===== config.mk =====
export PLATFORM = asap7
export DESIGN_NAME = unary_add_driver
export DESIGN_NICKNAME = d
export VERILOG_FILES = /design/src/rtl/unary_add_driver.sv
export SDC_FILE = /design/constraint.sdc
export NUM_CORES = 1
export LEC_CHECK = 0
export ABC_AREA = 0
export BUFFER_PORTS_ARGS = -buffer_cell BUFx2_ASAP7_75t_R
export CORE_MARGIN = 1
export CORE_UTILIZATION = 63
export CORNER = BC
export DETAILED_ROUTE_END_ITERATION = 16
export GPL_TIMING_DRIVEN = 0
export PLACE_DENSITY_LB_ADDON = 0.3
export SLEW_MARGIN = 40
export SYNTH_ARGS = -nofsm -noshare
export SYNTH_HDL_FRONTEND = slang
export SYNTH_SLANG_ARGS = --single-unit

===== constraint.sdc =====
# times in ps, capacitances in fF
create_clock -name clk -period 335 [get_ports clk]
set_input_delay 33.5 -clock clk [delete_from_list [all_inputs] [get_ports clk]]
set_output_delay 33.5 -clock clk [all_outputs]
set_load 1 [all_outputs]

===== src/rtl/unary_add_driver.sv =====
// Host driver for a unary adder: serialises two binary operands as unary streams,
// then drains the adder's unary result back into a binary sum with carry/overrun flags.
module unary_add_driver #(
   parameter int unsigned WIDTH = 5
) (
   input  logic             clk,
   input  logic             rst,
   input  logic             start,
   input  logic [WIDTH-1:0] op_a,
   input  logic [WIDTH-1:0] op_b,
   output logic             busy,
   output logic             done,
   output logic [WIDTH-1:0] sum,
   output logic             carry,
   output logic             err,
   output logic             ua_out,
   output logic             ub_out,
   output logic             en_out,
   output logic             rw_out,
   input  logic             dout_in,
   input  logic             c_in
);

   typedef enum logic [1:0] {IDLE, FEED, DRAIN, DONE} state_t;

   localparam logic [WIDTH-1:0] SUM_MAX = '1;

   state_t           state, state_n;
   logic [WIDTH-1:0] a_q, a_n, b_q, b_n, len_q, len_n, cnt_q, cnt_n;
   logic             first_q, first_n;
   logic [WIDTH-1:0] sum_n;
   logic             carry_n, err_n, busy_n, done_n;
   logic             ua_n, ub_n, en_n, rw_n;
   logic [WIDTH-1:0] op_max_c;

   assign op_max_c = (op_a > op_b) ? op_a : op_b;

   // State and registered outputs
   always_ff @(posedge clk) begin
      if (rst) begin
         state   <= IDLE;
         a_q     <= '0;
         b_q     <= '0;
         len_q   <= '0;
         cnt_q   <= '0;
         first_q <= 1'b0;
         sum     <= '0;
         carry   <= 1'b0;
         err     <= 1'b0;
         busy    <= 1'b0;
         done    <= 1'b0;
         ua_out  <= 1'b0;
         ub_out  <= 1'b0;
         en_out  <= 1'b0;
         rw_out  <= 1'b0;
      end else begin
         state   <= state_n;
         a_q     <= a_n;
         b_q     <= b_n;
         len_q   <= len_n;
         cnt_q   <= cnt_n;
         first_q <= first_n;
         sum     <= sum_n;
         carry   <= carry_n;
         err     <= err_n;
         busy    <= busy_n;
         done    <= done_n;
         ua_out  <= ua_n;
         ub_out  <= ub_n;
         en_out  <= en_n;
         rw_out  <= rw_n;
      end
   end

   // Next state and next output values; outputs describe the upcoming cycle
   always_comb begin
      state_n = state;
      a_n     = a_q;
      b_n     = b_q;
      len_n   = len_q;
      cnt_n   = cnt_q;
      first_n = first_q;
      sum_n   = sum;
      carry_n = carry;
      err_n   = err;
      busy_n  = busy;
      done_n  = 1'b0;
      ua_n    = 1'b0;
      ub_n    = 1'b0;
      en_n    = en_out;
      rw_n    = rw_out;

      case (state)
         IDLE: begin
            if (start) begin
               a_n     = op_a;
               b_n     = op_b;
               len_n   = op_max_c;
               sum_n   = '0;
               carry_n = 1'b0;
               err_n   = 1'b0;
               busy_n  = 1'b1;
               en_n    = 1'b1;
               cnt_n   = WIDTH'(1);
               if (op_max_c != '0) begin
                  state_n = FEED;
                  rw_n    = 1'b0;
                  ua_n    = (op_a != '0);
                  ub_n    = (op_b != '0);
               end else begin
                  state_n = DRAIN;
                  rw_n    = 1'b1;
                  first_n = 1'b1;
               end
            end
         end

         FEED: begin
            // c_in reflects the previous cycle's stimulus
            if (cnt_q >= WIDTH'(2)) carry_n = carry | c_in;
            if (cnt_q == len_q) begin
               state_n = DRAIN;
               rw_n    = 1'b1;
               first_n = 1'b1;
            end else begin
               cnt_n = cnt_q + WIDTH'(1);
               ua_n  = (cnt_q < a_q);
               ub_n  = (cnt_q < b_q);
            end
         end

         DRAIN: begin
            if (first_q) begin
               carry_n = carry | c_in;
               first_n = 1'b0;
            end else if (dout_in && (sum != SUM_MAX)) begin
               sum_n = sum + WIDTH'(1);
            end else begin
               err_n   = err | dout_in;
               state_n = DONE;
               done_n  = 1'b1;
               en_n    = 1'b0;
               rw_n    = 1'b0;
            end
         end

         DONE: begin
            state_n = IDLE;
            busy_n  = 1'b0;
         end

         default: state_n = IDLE;
      endcase
   end

endmodule


## Word level (Yosys, flattened, before mapping)

Index checks and enable logic that the tools add are counted.

| storage, ports and cells | value |
|---|---|
| bits in registers | 36 |
| input bits | 15 |
| output and inout port bits | 13 |
| logic and storage cells | 99 |

| operators by class | value |
|---|---|
| add/subtract/negate cells | 2 |
| order comparisons | 4 |
| equal/unequal tests | 14 |
| muxes and demuxes | 42 |
| bitwise gates (word level) | 3 |
| reductions and logical operators | 19 |

Operators with widths:

| kind | number |
|---|---|
| two-way mux 5 bit | 6 |
| two-way mux 1 bit | 20 |
| case mux 5 bit (2 select lines) | 2 |
| AND reduction 4 bit | 5 |
| inequality test 2 bit, second input constant | 9 |
| nonzero test 5 bit | 3 |
| adder 5 x 1 -> 5 bit, second input constant | 2 |
| < comparator 5 bit | 2 |
| two-way mux 2 bit | 5 |
| case mux 1 bit (2 select lines) | 5 |
| case mux 1 bit (3 select lines) | 3 |
| case mux 2 bit (4 select lines) | 1 |
| nonzero test 2 bit | 3 |
| equality test 5 bit | 1 |
| >= comparator 5 x 2 -> 1 bit, second input constant | 1 |
| > comparator 5 bit | 1 |
| inequality test 5 bit, second input constant | 1 |
| AND reduction 5 bit | 1 |
| equality test 2 bit, second input constant | 2 |
| AND reduction 2 bit | 2 |
| AND reduction 3 bit | 1 |
| nonzero test 3 bit | 1 |
| OR reduction 3 bit | 1 |
| equality test 2 x 1 -> 1 bit, second input constant | 1 |
| other kinds (4) | 5 |

## Longest topological paths before layout

Gate-level depths: netlist of the first run.

| depth | value |
|---|---|
| word-level depth | 6 |
| mapped depth | 8 |
| mapped depth without buffers | 6 |

## Worst setup path after synthesis of the first run

OpenSTA, ideal clock, no wires.

| path | value |
|---|---|
| kind | reg-to-reg |
| from | register cnt_q[2] |
| to | register cnt_q[4] |
| library setup time | 14.9 ps |
| data arrival time | 189.1 ps |
| data required time | 320.1 ps |
| path slack | 131.0 ps |
| stages on the path, launching flop included | 8 |
| path buffers | 1 |
| clock period less this slack | 204.0 ps |
| path through | DFFHQNx1 -> INVx2 -> AOI221x1 -> AND4x1 -> BUFx6f -> OR5x1 -> XOR2x2 -> AND2x4 |

| between the ends | value |
|---|---|
| longest elaborated chain between the ends | 3 |
| elaborated cells between the ends (all ways) | 6 |
| those cells by class | 1 x add/sub; 2 x eq/ne; 2 x mux; 1 x reduce/logical |

RTL lines:

| item | line | source |
|---|---|---|
| start, declared | 29 | `logic [WIDTH-1:0] a_q, a_n, b_q, b_n, len_q, len_n, cnt_q, cnt_n;` |
| start signal, assigned | 61 | `cnt_q <= cnt_n;` |
| adder 5 x 1 -> 5 bit or equality test 5 bit (tied branches) | 126, 121 |  |
| two-way mux 5 bit or inequality test 2 bit (tied branches) | - |  |
| case mux 5 bit (2 select lines) or AND reduction 3 bit (tied branches) | - |  |

Several ways; a longest one is shown, not always the timed one. The select of a mux whose other input is x is not followed.
A chain may end at the register's enable or synchronous reset.

## Final worst setup path of the first run

Same ends and word-level chain as after synthesis.

==> results of run 1 <==
==> Yosys cell counts (all sizes together) (2+ instances only) <==
| master | count | area, sq um |
|---|---|---|
| OAI22 | 3 | 0.437 |
| AND2 | 8 | 0.758 |
| NOR2 | 15 | 1.37 |
| AO21 | 12 | 1.05 |
| AOI221 | 3 | 0.612 |
| OR5 | 2 | 0.233 |
| NAND2 | 25 | 2.19 |
| XOR2 | 3 | 0.510 |
| DFFHQN | 36 | 10.5 |
| OR2 | 13 | 1.14 |
| AND4 | 3 | 0.306 |
| INV | 36 | 1.63 |
| BUF | 14 | 1.27 |
| OA211 | 27 | 3.15 |
| AO22 | 2 | 0.262 |
| XNOR2 | 2 | 0.335 |
| OAI21 | 3 | 0.350 |
| AND3 | 11 | 0.962 |
| AOI22 | 2 | 0.292 |
| NAND3 | 2 | 0.321 |
| OA21 | 9 | 0.919 |
| OR3 | 7 | 0.612 |
==> metrics by stage <==
step | area, sq um | worst slack [ps] | std cells
6_report | 34.7 | 125 | 331
5_1_grt | 34.7 | 120 | 331
4_1_cts | 34.7 | 125 | 331
3_5_place_dp | 34.1 | 121 | 324
3_3_place_gp | 34.1 | 122 | 324
2_1_floorplan | 30.8 | 131 | 248
==> worst paths after layout <==
check,cells after the start,slack [ps],startpoint,endpoint
worst max register to register,7,125,cnt_q[2],cnt_q[4]
worst max-delay path,7,125,cnt_q[2],cnt_q[4]
worst min register to register,2,48,carry,carry
worst min-delay path,2,13,rst,sum[1]
==> critical path, stage by stage (launching register included) <==
cell	delay, ps
DFFHQNx1	54
INVx2	24
AOI221x1	14
AND4x1	19
BUFx6f	16
OR5x1	37
XOR2x2	27
AND2x4	13
==> per-layer routing <==
layer | vias to the layer above | part of all wire
M7 | - | 0
M6 | 0 | 0
M5 | 0 | 0.029
M4 | 20 | 0.10
M3 | 117 | 0.49
M2 | 1168 | 0.38
M1 | 908 | -
==> where the power goes <==
group,internal [mW],switching (mW),leakage [nW]
clock,0.0345,0.0535,0.391
sequential,0.196,0.0148,5.84
combinational,0.0946,0.0924,15.4
total,0.326,0.161,21.6
==> registers in the layout, summed over array words and instances, names as in the netlist <==
name and cells:
state 2, cnt_q 5, len_q 5, done 1, en_out 1, a_q 5, sum 5, ub_out 1
first_q 1, rw_out 1, err 1, ua_out 1, b_q 5, busy 1, carry 1
==> final cells by class <==
cell class	count	area, sq um	area share
multi-input cells	162	17.4	0.500
flip-flops and latches	36	10.5	0.302
plain buffers	14	1.27	0.0365
repair buffers	26	1.90	0.0546
inverters	36	1.63	0.0470
clock buffers	7	0.598	0.0172
well taps	50	1.46	0.0420
==> logic make-up (layout without fill, tap and decap cells) <==
logic type,after synthesis,count (layout),synth area share
flops,36,36,0.341
compound gates,69,69,0.273
fa+ha+maj,1,1,0.00427
simple gates,87,87,0.260
xor+xnor,5,5,0.0275
buf+inv,50,83,0.0943
==> results.cfg, run 1 <==
[worst_setup_path]
crit_path_max_fanout = 9
arrival_ps = 244
critPathKind = flop to flop
crit_path_end_kind = flop
crit_required_ps = 370
start_kind = flop

[clock_network]
ctsResizeCount = 0
insertion_delay_ps = 39
cts_sinks = 36
hold_buffers = 0
htree_levels = 2
clk_pin_slew_worst_paths_ps = 24
clock_path_buffers = 2
numCtsBuffers = 5
cts_setup_buffers = 0
cts_tree = done
cts_root_buf = BUFx2

[drt]
remaining_drc_errors = 0
wire_per_inst_um = 1.59
dr.pass1.iters = 4
wl_m3_um = 256
wl_m2_um = 201
drtIter0Drc = 45
postRouteWirelength_um = 526
ant_nets = 0
m4_wirelength_um = 53
vias_per_cell = 6.69
num_vias = 2213

[cells_and_area]
fin_nets = 296
fillers = 260
final_common_cell = BUFx2
area_growth_pct = 12.8
fin_util = 0.744
antenna_cells = 0
drive_gt1_frac = 0.413
final_cell_mix = BUFx2 (40), DFFHQNx1 (36), INVx1 (32), OA211x2 (27), NAND2x1 (25)

[status]
status = finished, final reports clean

[sta]
rsz0062_at_grt = false
period_minus_slack_ps = 210
slew-limit-headroom = 0.817
worst_slew_pin_slew_ps = 58.5
whs_ps = 13.4
hold_violations = 0
min_period_over_period = 0.626
maxSlewViolCount = 0
setup_viol = 0
fmax_mhz = 4770
clock_skew_ps = 3.31
fin_tns_setup_ps = 0

[floorplan]
pin_count = 28
die-height_um = 8.99
die_area_sq_um = 80.8
initial_core_util = 0.659
die_w_um = 8.99
row_count = 25
core_sq_um = 46.7

[power_and_ir_drop]
power_mw = 0.486
p_leak_nw = 21.6
peakVddDrop_v = 0.00240
powerDensity_nw_per_um2 = 14000

[job]
max_cap_violations = 0

[logic_synthesis]
synth_cells = 248
synth_nets = 263
syn_area_sq_um = 30.8
synth-seq-area-share = 0.341
yosysWarnings = 1
syn_avg_cell_area_sq_um = 0.124
ys_ff_latch = 36
async_flop_share = 0
yosys.cell_types.count = 39
synth_ff_type = DFFHQNx1

[grt]
grt_pass1_wl_um = 889
gr-usage-m2 = 0.190
grt_use_m3 = 0.172
grt_max_degree = 11
global_route.usage.m4 = 0.0352
grt.busiest_layer = M2
grt_use_total = 0.0875
grt_pass1_vias = 2086
gr-total-overflow = 0

[placed_design]
gp_congestion = 0.547
port_buffers = 26
hpwl_um = 419

[hold_path]
min_path_type = primary input to flop
Note: power is estimated with default switching activity, not from simulation.
==> inputs of run 2 (changes only) <==
--- a/config.mk
+++ b/config.mk
@@ -5,10 +5,10 @@
 export SDC_FILE = /design/constraint.sdc
 export NUM_CORES = 1
 export LEC_CHECK = 0
-export ABC_AREA = 0
+export ABC_AREA = 1
 export BUFFER_PORTS_ARGS = -buffer_cell BUFx2_ASAP7_75t_R
 export CORE_MARGIN = 1
-export CORE_UTILIZATION = 63
+export CORE_UTILIZATION = 59
 export CORNER = BC
 export DETAILED_ROUTE_END_ITERATION = 16
 export GPL_TIMING_DRIVEN = 0
==> constraint.sdc (replaced) <==
# times in ps, capacitances in fF
create_clock -name clk -period 200 [get_ports clk]
set_input_delay 20 -clock clk [delete_from_list [all_inputs] [get_ports clk]]
set_output_delay 20 -clock clk [all_outputs]
set_load 1 [all_outputs]
==> results.cfg, run 2 <==
[logic_synthesis]
synth_commonest_cells = INVx1 (43), DFFHQNx1 (36), NAND2x1 (25)
yosys.cell_types.count = 37
syn_area_sq_um = 31.5
post-synth-top-count-cell = INVx1
synth_top_area_cell = DFFHQNx1
synth_cells = 253
synth.area.top_cells = DFFHQNx1 (33%), NAND2x1 (6.9%), AO22x1 (6.7%)
async_flop_share = 0
ys_ff_latch = 36
yosysWarnings = 1
synth-seq-area-share = 0.333
syn_avg_cell_area_sq_um = 0.124
yosysTopAreaCellShare = 0.333
synth_ff_type = DFFHQNx1
synth_nets = 268

[grt]
grt_use_total = 0.0787
grt_pass1_vias = 2084
grt_pass1_wl_um = 885
gr-total-overflow = 0
grt_max_degree = 12

[sta]
rsz0062_at_grt = false
slew-limit-headroom = 0.856
worst_slew_pin_slew_ps = 46.1
clock_skew_ps = 3.95
maxSlewViolCount = 0
fmax_mhz = 5200
whs_ps = 1.11
min_period_over_period = 0.962
setup_viol = 0
period_minus_slack_ps = 192
hold_violations = 0
fin_tns_setup_ps = 0

[placed_design]
gp_congestion = 0.531
port_buffers = 27
hpwl_um = 412

[clock_network]
clk_pin_slew_worst_paths_ps = 26
cts_root_buf = BUFx2
clock_path_buffers = 2
htree_levels = 2
numCtsBuffers = 5
cts_sinks = 36
cts_tree = done
insertion_delay_ps = 39

[hold_path]
min_path_type = primary input to flop
whs_path_depth = 2
hp-start = op_b[2]
worstHoldEndpoint = b_q[2]

[worst_setup_path]
start_kind = flop
timing.rr.start = state[1]
crit_required_ps = 231
arrival_ps = 224
rr_worst_depth = 7
r2r-end = sum[0]
crit_path_max_fanout = 9
crit_path_end_kind = flop
r2r_slack_ps = 8
critPathKind = flop to flop

[drt]
vias_per_cell = 6.31
num_vias = 2233
postRouteWirelength_um = 530
wl_m2_um = 215
ant_nets = 0
m4_wirelength_um = 46
remaining_drc_errors = 0
drtIter0Drc = 32
wire_per_inst_um = 1.50
wl_m3_um = 250
dr.pass1.iters = 3

[status]
status = finished, final reports clean

[cells_and_area]
fillers = 270
antenna_cells = 0
final_cell_mix = BUFx2 (45), INVx1 (43), DFFHQNx1 (35), NAND2x1 (25)
fin_nets = 316
area_growth_pct = 17.0
fin_util = 0.725
drive_gt1_frac = 0.338
final_common_cell = BUFx2

[power_and_ir_drop]
peakVddDrop_v = 0.00760
powerDensity_nw_per_um2 = 29600
p_leak_nw = 22.1

[floorplan]
pin_count = 28
initial_core_util = 0.620
die_w_um = 9.30
die-height_um = 9.30
row_count = 26
die_area_sq_um = 86.6
core_sq_um = 50.8

[job]
max_cap_violations = 0
[run 2: cell type report]
cell class | instances | area (sq um) | area share
plain buffers | 9 | 0.787 | 0.0214
clock buffers | 7 | 0.671 | 0.0182
clock inverters | 1 | 0.0729 | 0.00198
inverters | 52 | 2.48 | 0.0673
multi-input cells | 156 | 17.7 | 0.481
flip-flops and latches | 36 | 10.5 | 0.285
well taps | 52 | 1.52 | 0.0412
repair buffers | 41 | 3.08 | 0.0835
[run 2: logic make-up after synthesis]
kind of cell / share of synthesized area
AOI/OAI and AO/OA: 0.258
and+or+nand+nor: 0.262
DFF: 0.333
buffers and inverters: 0.104
xor gates and xnor gates: 0.0421
[run 2: worst max path at each step]
stage	startpoint	to	slack (ps)
4_1_cts	state[1]	cnt_q[2]	5
2_1_floorplan	cnt_q[3]	cnt_q[2]	4
3_5_place_dp	cnt_q[3]	cnt_q[2]	-8
6_report	state[1]	sum[0]	8
5_1_grt	sum[1]	sum[0]	0.9
3_3_place_gp	cnt_q[3]	cnt_q[2]	-7
[run 2: critical path: stages, from the launching register on]
cell and delay, ps:
DFFHQNx1 42, BUFx6f 17, AND3x1 18, BUFx3 20, NOR2x1 16, OR4x1 39
NAND2x1 12, AND3x1 18
[run 2: per-stage QoR]
stage | cell area (sq um) | worst slack (ps) | cells | power [mW]
3_5_place_dp | 35.0 | -8.49 | 332 | 0.905
3_3_place_gp | 35.0 | -6.85 | 332 | 0.902
6_report | 36.8 | 7.58 | 354 | 1.09
2_1_floorplan | 31.5 | 3.82 | 253 | 0.836
5_1_grt | 36.8 | 0.924 | 354 | 1.13
4_1_cts | 36.3 | 5.09 | 348 | 1.07
[run 2: timing repair]
action | 4_1_cts | 5_1_grt
setup endpoints to repair | 2 | 2
hold endpoints to repair | 6 | 2
setup buffers | 2 | 4
pin swaps | 0 | 2
hold buffers | 6 | 2
gates resized for setup | 1 | 0
[run 2: routing by layer]
layer  vias to the layer above  GRT usage  share of wire
M7                           -          0              0
M6                           0          0              0
M5                           0     0.0235          0.032
M4                          19     0.0239          0.087
M3                         109      0.153           0.47
M2                        1187      0.181           0.41
M1                         918          -              -
[run 2: power by group]
group	total [mW]	internal (mW)	switching, mW
Combinational	0.518	0.230	0.288
Sequential	0.404	0.368	0.0355
Clock	0.170	0.0764	0.0936
Total	1.09	0.674	0.417
==> inputs of run 3 (changes only) <==
--- a/config.mk
+++ b/config.mk
@@ -8,11 +8,11 @@
 export ABC_AREA = 1
 export BUFFER_PORTS_ARGS = -buffer_cell BUFx2_ASAP7_75t_R
 export CORE_MARGIN = 1
-export CORE_UTILIZATION = 59
+export CORE_UTILIZATION = 63
 export CORNER = BC
 export DETAILED_ROUTE_END_ITERATION = 16
 export GPL_TIMING_DRIVEN = 0
-export PLACE_DENSITY_LB_ADDON = 0.3
+export PLACE_DENSITY_LB_ADDON = 0.08
 export SLEW_MARGIN = 40
 export SYNTH_ARGS = -nofsm -noshare
 export SYNTH_HDL_FRONTEND = slang
==> constraint.sdc (replaced) <==
# times in ps, capacitances in fF
create_clock -name clk -period 245 [get_ports clk]
set_input_delay 24.5 -clock clk [delete_from_list [all_inputs] [get_ports clk]]
set_output_delay 24.5 -clock clk [all_outputs]
set_load 1 [all_outputs]
==> results.cfg, run 3 (same netlist as run 2, synthesis figures left out) <==
[status]
status = finished, final reports clean

[clock_network]
htree_levels = 2
cts_tree = done
clock_path_buffers = 2
insertion_delay_ps = 38
cts_root_buf = BUFx2
clk_pin_slew_worst_paths_ps = 24
cts_sinks = 36
numCtsBuffers = 5

[placed_design]
hpwl_um = 416
place_area_sq_um = 34.9
placed_cells = 330
gp_congestion = 0.521
port_buffers = 27

[cells_and_area]
final_common_cell = INVx1
final_cells = 339
fin_util = 0.754
fin_nets = 304
postLayoutCellArea_sq_um = 35.7
antenna_cells = 0
final_cell_mix = INVx1 (43), BUFx2 (39), DFFHQNx1 (36), NAND2x1 (25)
area_growth_pct = 13.5
drive_gt1_frac = 0.304

[worst_setup_path]
crit_required_ps = 276
crit_path_end_kind = flop
critPathKind = flop to flop
arrival_ps = 239
crit_path_max_fanout = 7
start_kind = flop
timing.critical_path.from = cnt_q[3]
timing.rr.start = cnt_q[3]

[sta]
period_minus_slack_ps = 208
rsz0062_at_grt = false
worst_slew_pin_slew_ps = 46.4
setup_viol = 0
clock_skew_ps = 3.48
maxSlewViolCount = 0
hold_violations = 0
min_period_over_period = 0.848
slew-limit-headroom = 0.855
fin_tns_setup_ps = 0
fmax_mhz = 4810

[grt]
grt_pass1_vias = 2094
grt_pass1_wl_um = 892
grt_max_degree = 11
gr-total-overflow = 0
grt_use_total = 0.0879

[job]
max_cap_violations = 0

[floorplan]
pin_count = 28
row_count = 25
die_area_sq_um = 82.2
initial_core_util = 0.664
die_w_um = 9.07
die-height_um = 9.07
core_sq_um = 47.4

[drt]
ant_nets = 0
wl_m2_um = 213
num_vias = 2134
dr.pass1.iters = 2
postRouteWirelength_um = 525
m4_wirelength_um = 46
remaining_drc_errors = 0
wire_per_inst_um = 1.55
drtIter0Drc = 28
wl_m3_um = 242
vias_per_cell = 6.29
dr.max_layer_used = M5

[hold_path]
hp-start = op_a[0]
min_path_type = primary input to flop

[power_and_ir_drop]
power_mw = 0.865
powerDensity_nw_per_um2 = 24200
p_leak_nw = 21.1
peakVddDrop_v = 0.00505
[run 3: cell types whose count changed in the layout (fill, tap and decap cells not counted), sizes merged]
cell,previous run,this run
BUF,57,45
INV,53,52
[run 3: path summary, 6_finish.rpt]
path / slack [ps] / to / cells after the start
max reg2reg: 37 / cnt_q[2] / 7
max: 37 / cnt_q[2] / 7
min: 2 / a_q[0] / 2
min reg2reg: 37 / carry / 1
[run 3: layer usage]
metal | track usage | vias up
M4 | 0.0295 | 23
M3 | 0.164 | 98
M2 | 0.204 | 1120
M5 | 0.0319 | 0
M1 | - | 893
M7 | 0 | -
M6 | 0 | 0
[run 3: metrics by stage]
step / worst slack (ps) / hold WS, ps
CTS: 37.1 / 0.0791
floorplan: 48.8 / 26.9
finish: 37.1 / 2.13
global route: 32.3 / 0.215
global placement: 37.4 / 36.4
detailed placement: 35.3 / 36.6
[run 3: what timing repair did]
| item | in CTS | in global routing |
|---|---|---|
| endpoints found under the hold margin | 0 | 2 |
| setup buffers | 0 | 0 |
| resized for setup | 0 | 0 |
| hold buffers | 0 | 2 |
| endpoints found under the setup margin | 0 | 0 |
[run 3: layout make-up]
class | count | area (sq um)
Tap cell | 50 | 1.46
Sequential cell | 36 | 10.5
Timing Repair Buffer | 29 | 2.11
Fill cell | 273 | 11.7
Clock buffer | 7 | 0.671
Inverter | 52 | 2.48
Multi-Input combinational cell | 156 | 17.7
Buffer | 9 | 0.787
[run 3: critical path: stages, from the launching register on]
cell and delay, ps:
DFFHQNx1 56, XNOR2x2 31, AND4x1 13, AOI21x1 22, NOR2x2 21, OR3x1 29
AND2x2 20, NOR2x2 7
[run 3: where the power goes]
group | total, mW | internal (mW) | switching, mW
registers | 0.330 | 0.300 | 0.0293
clock network | 0.133 | 0.0603 | 0.0730
logic | 0.402 | 0.171 | 0.231
total | 0.865 | 0.532 | 0.333
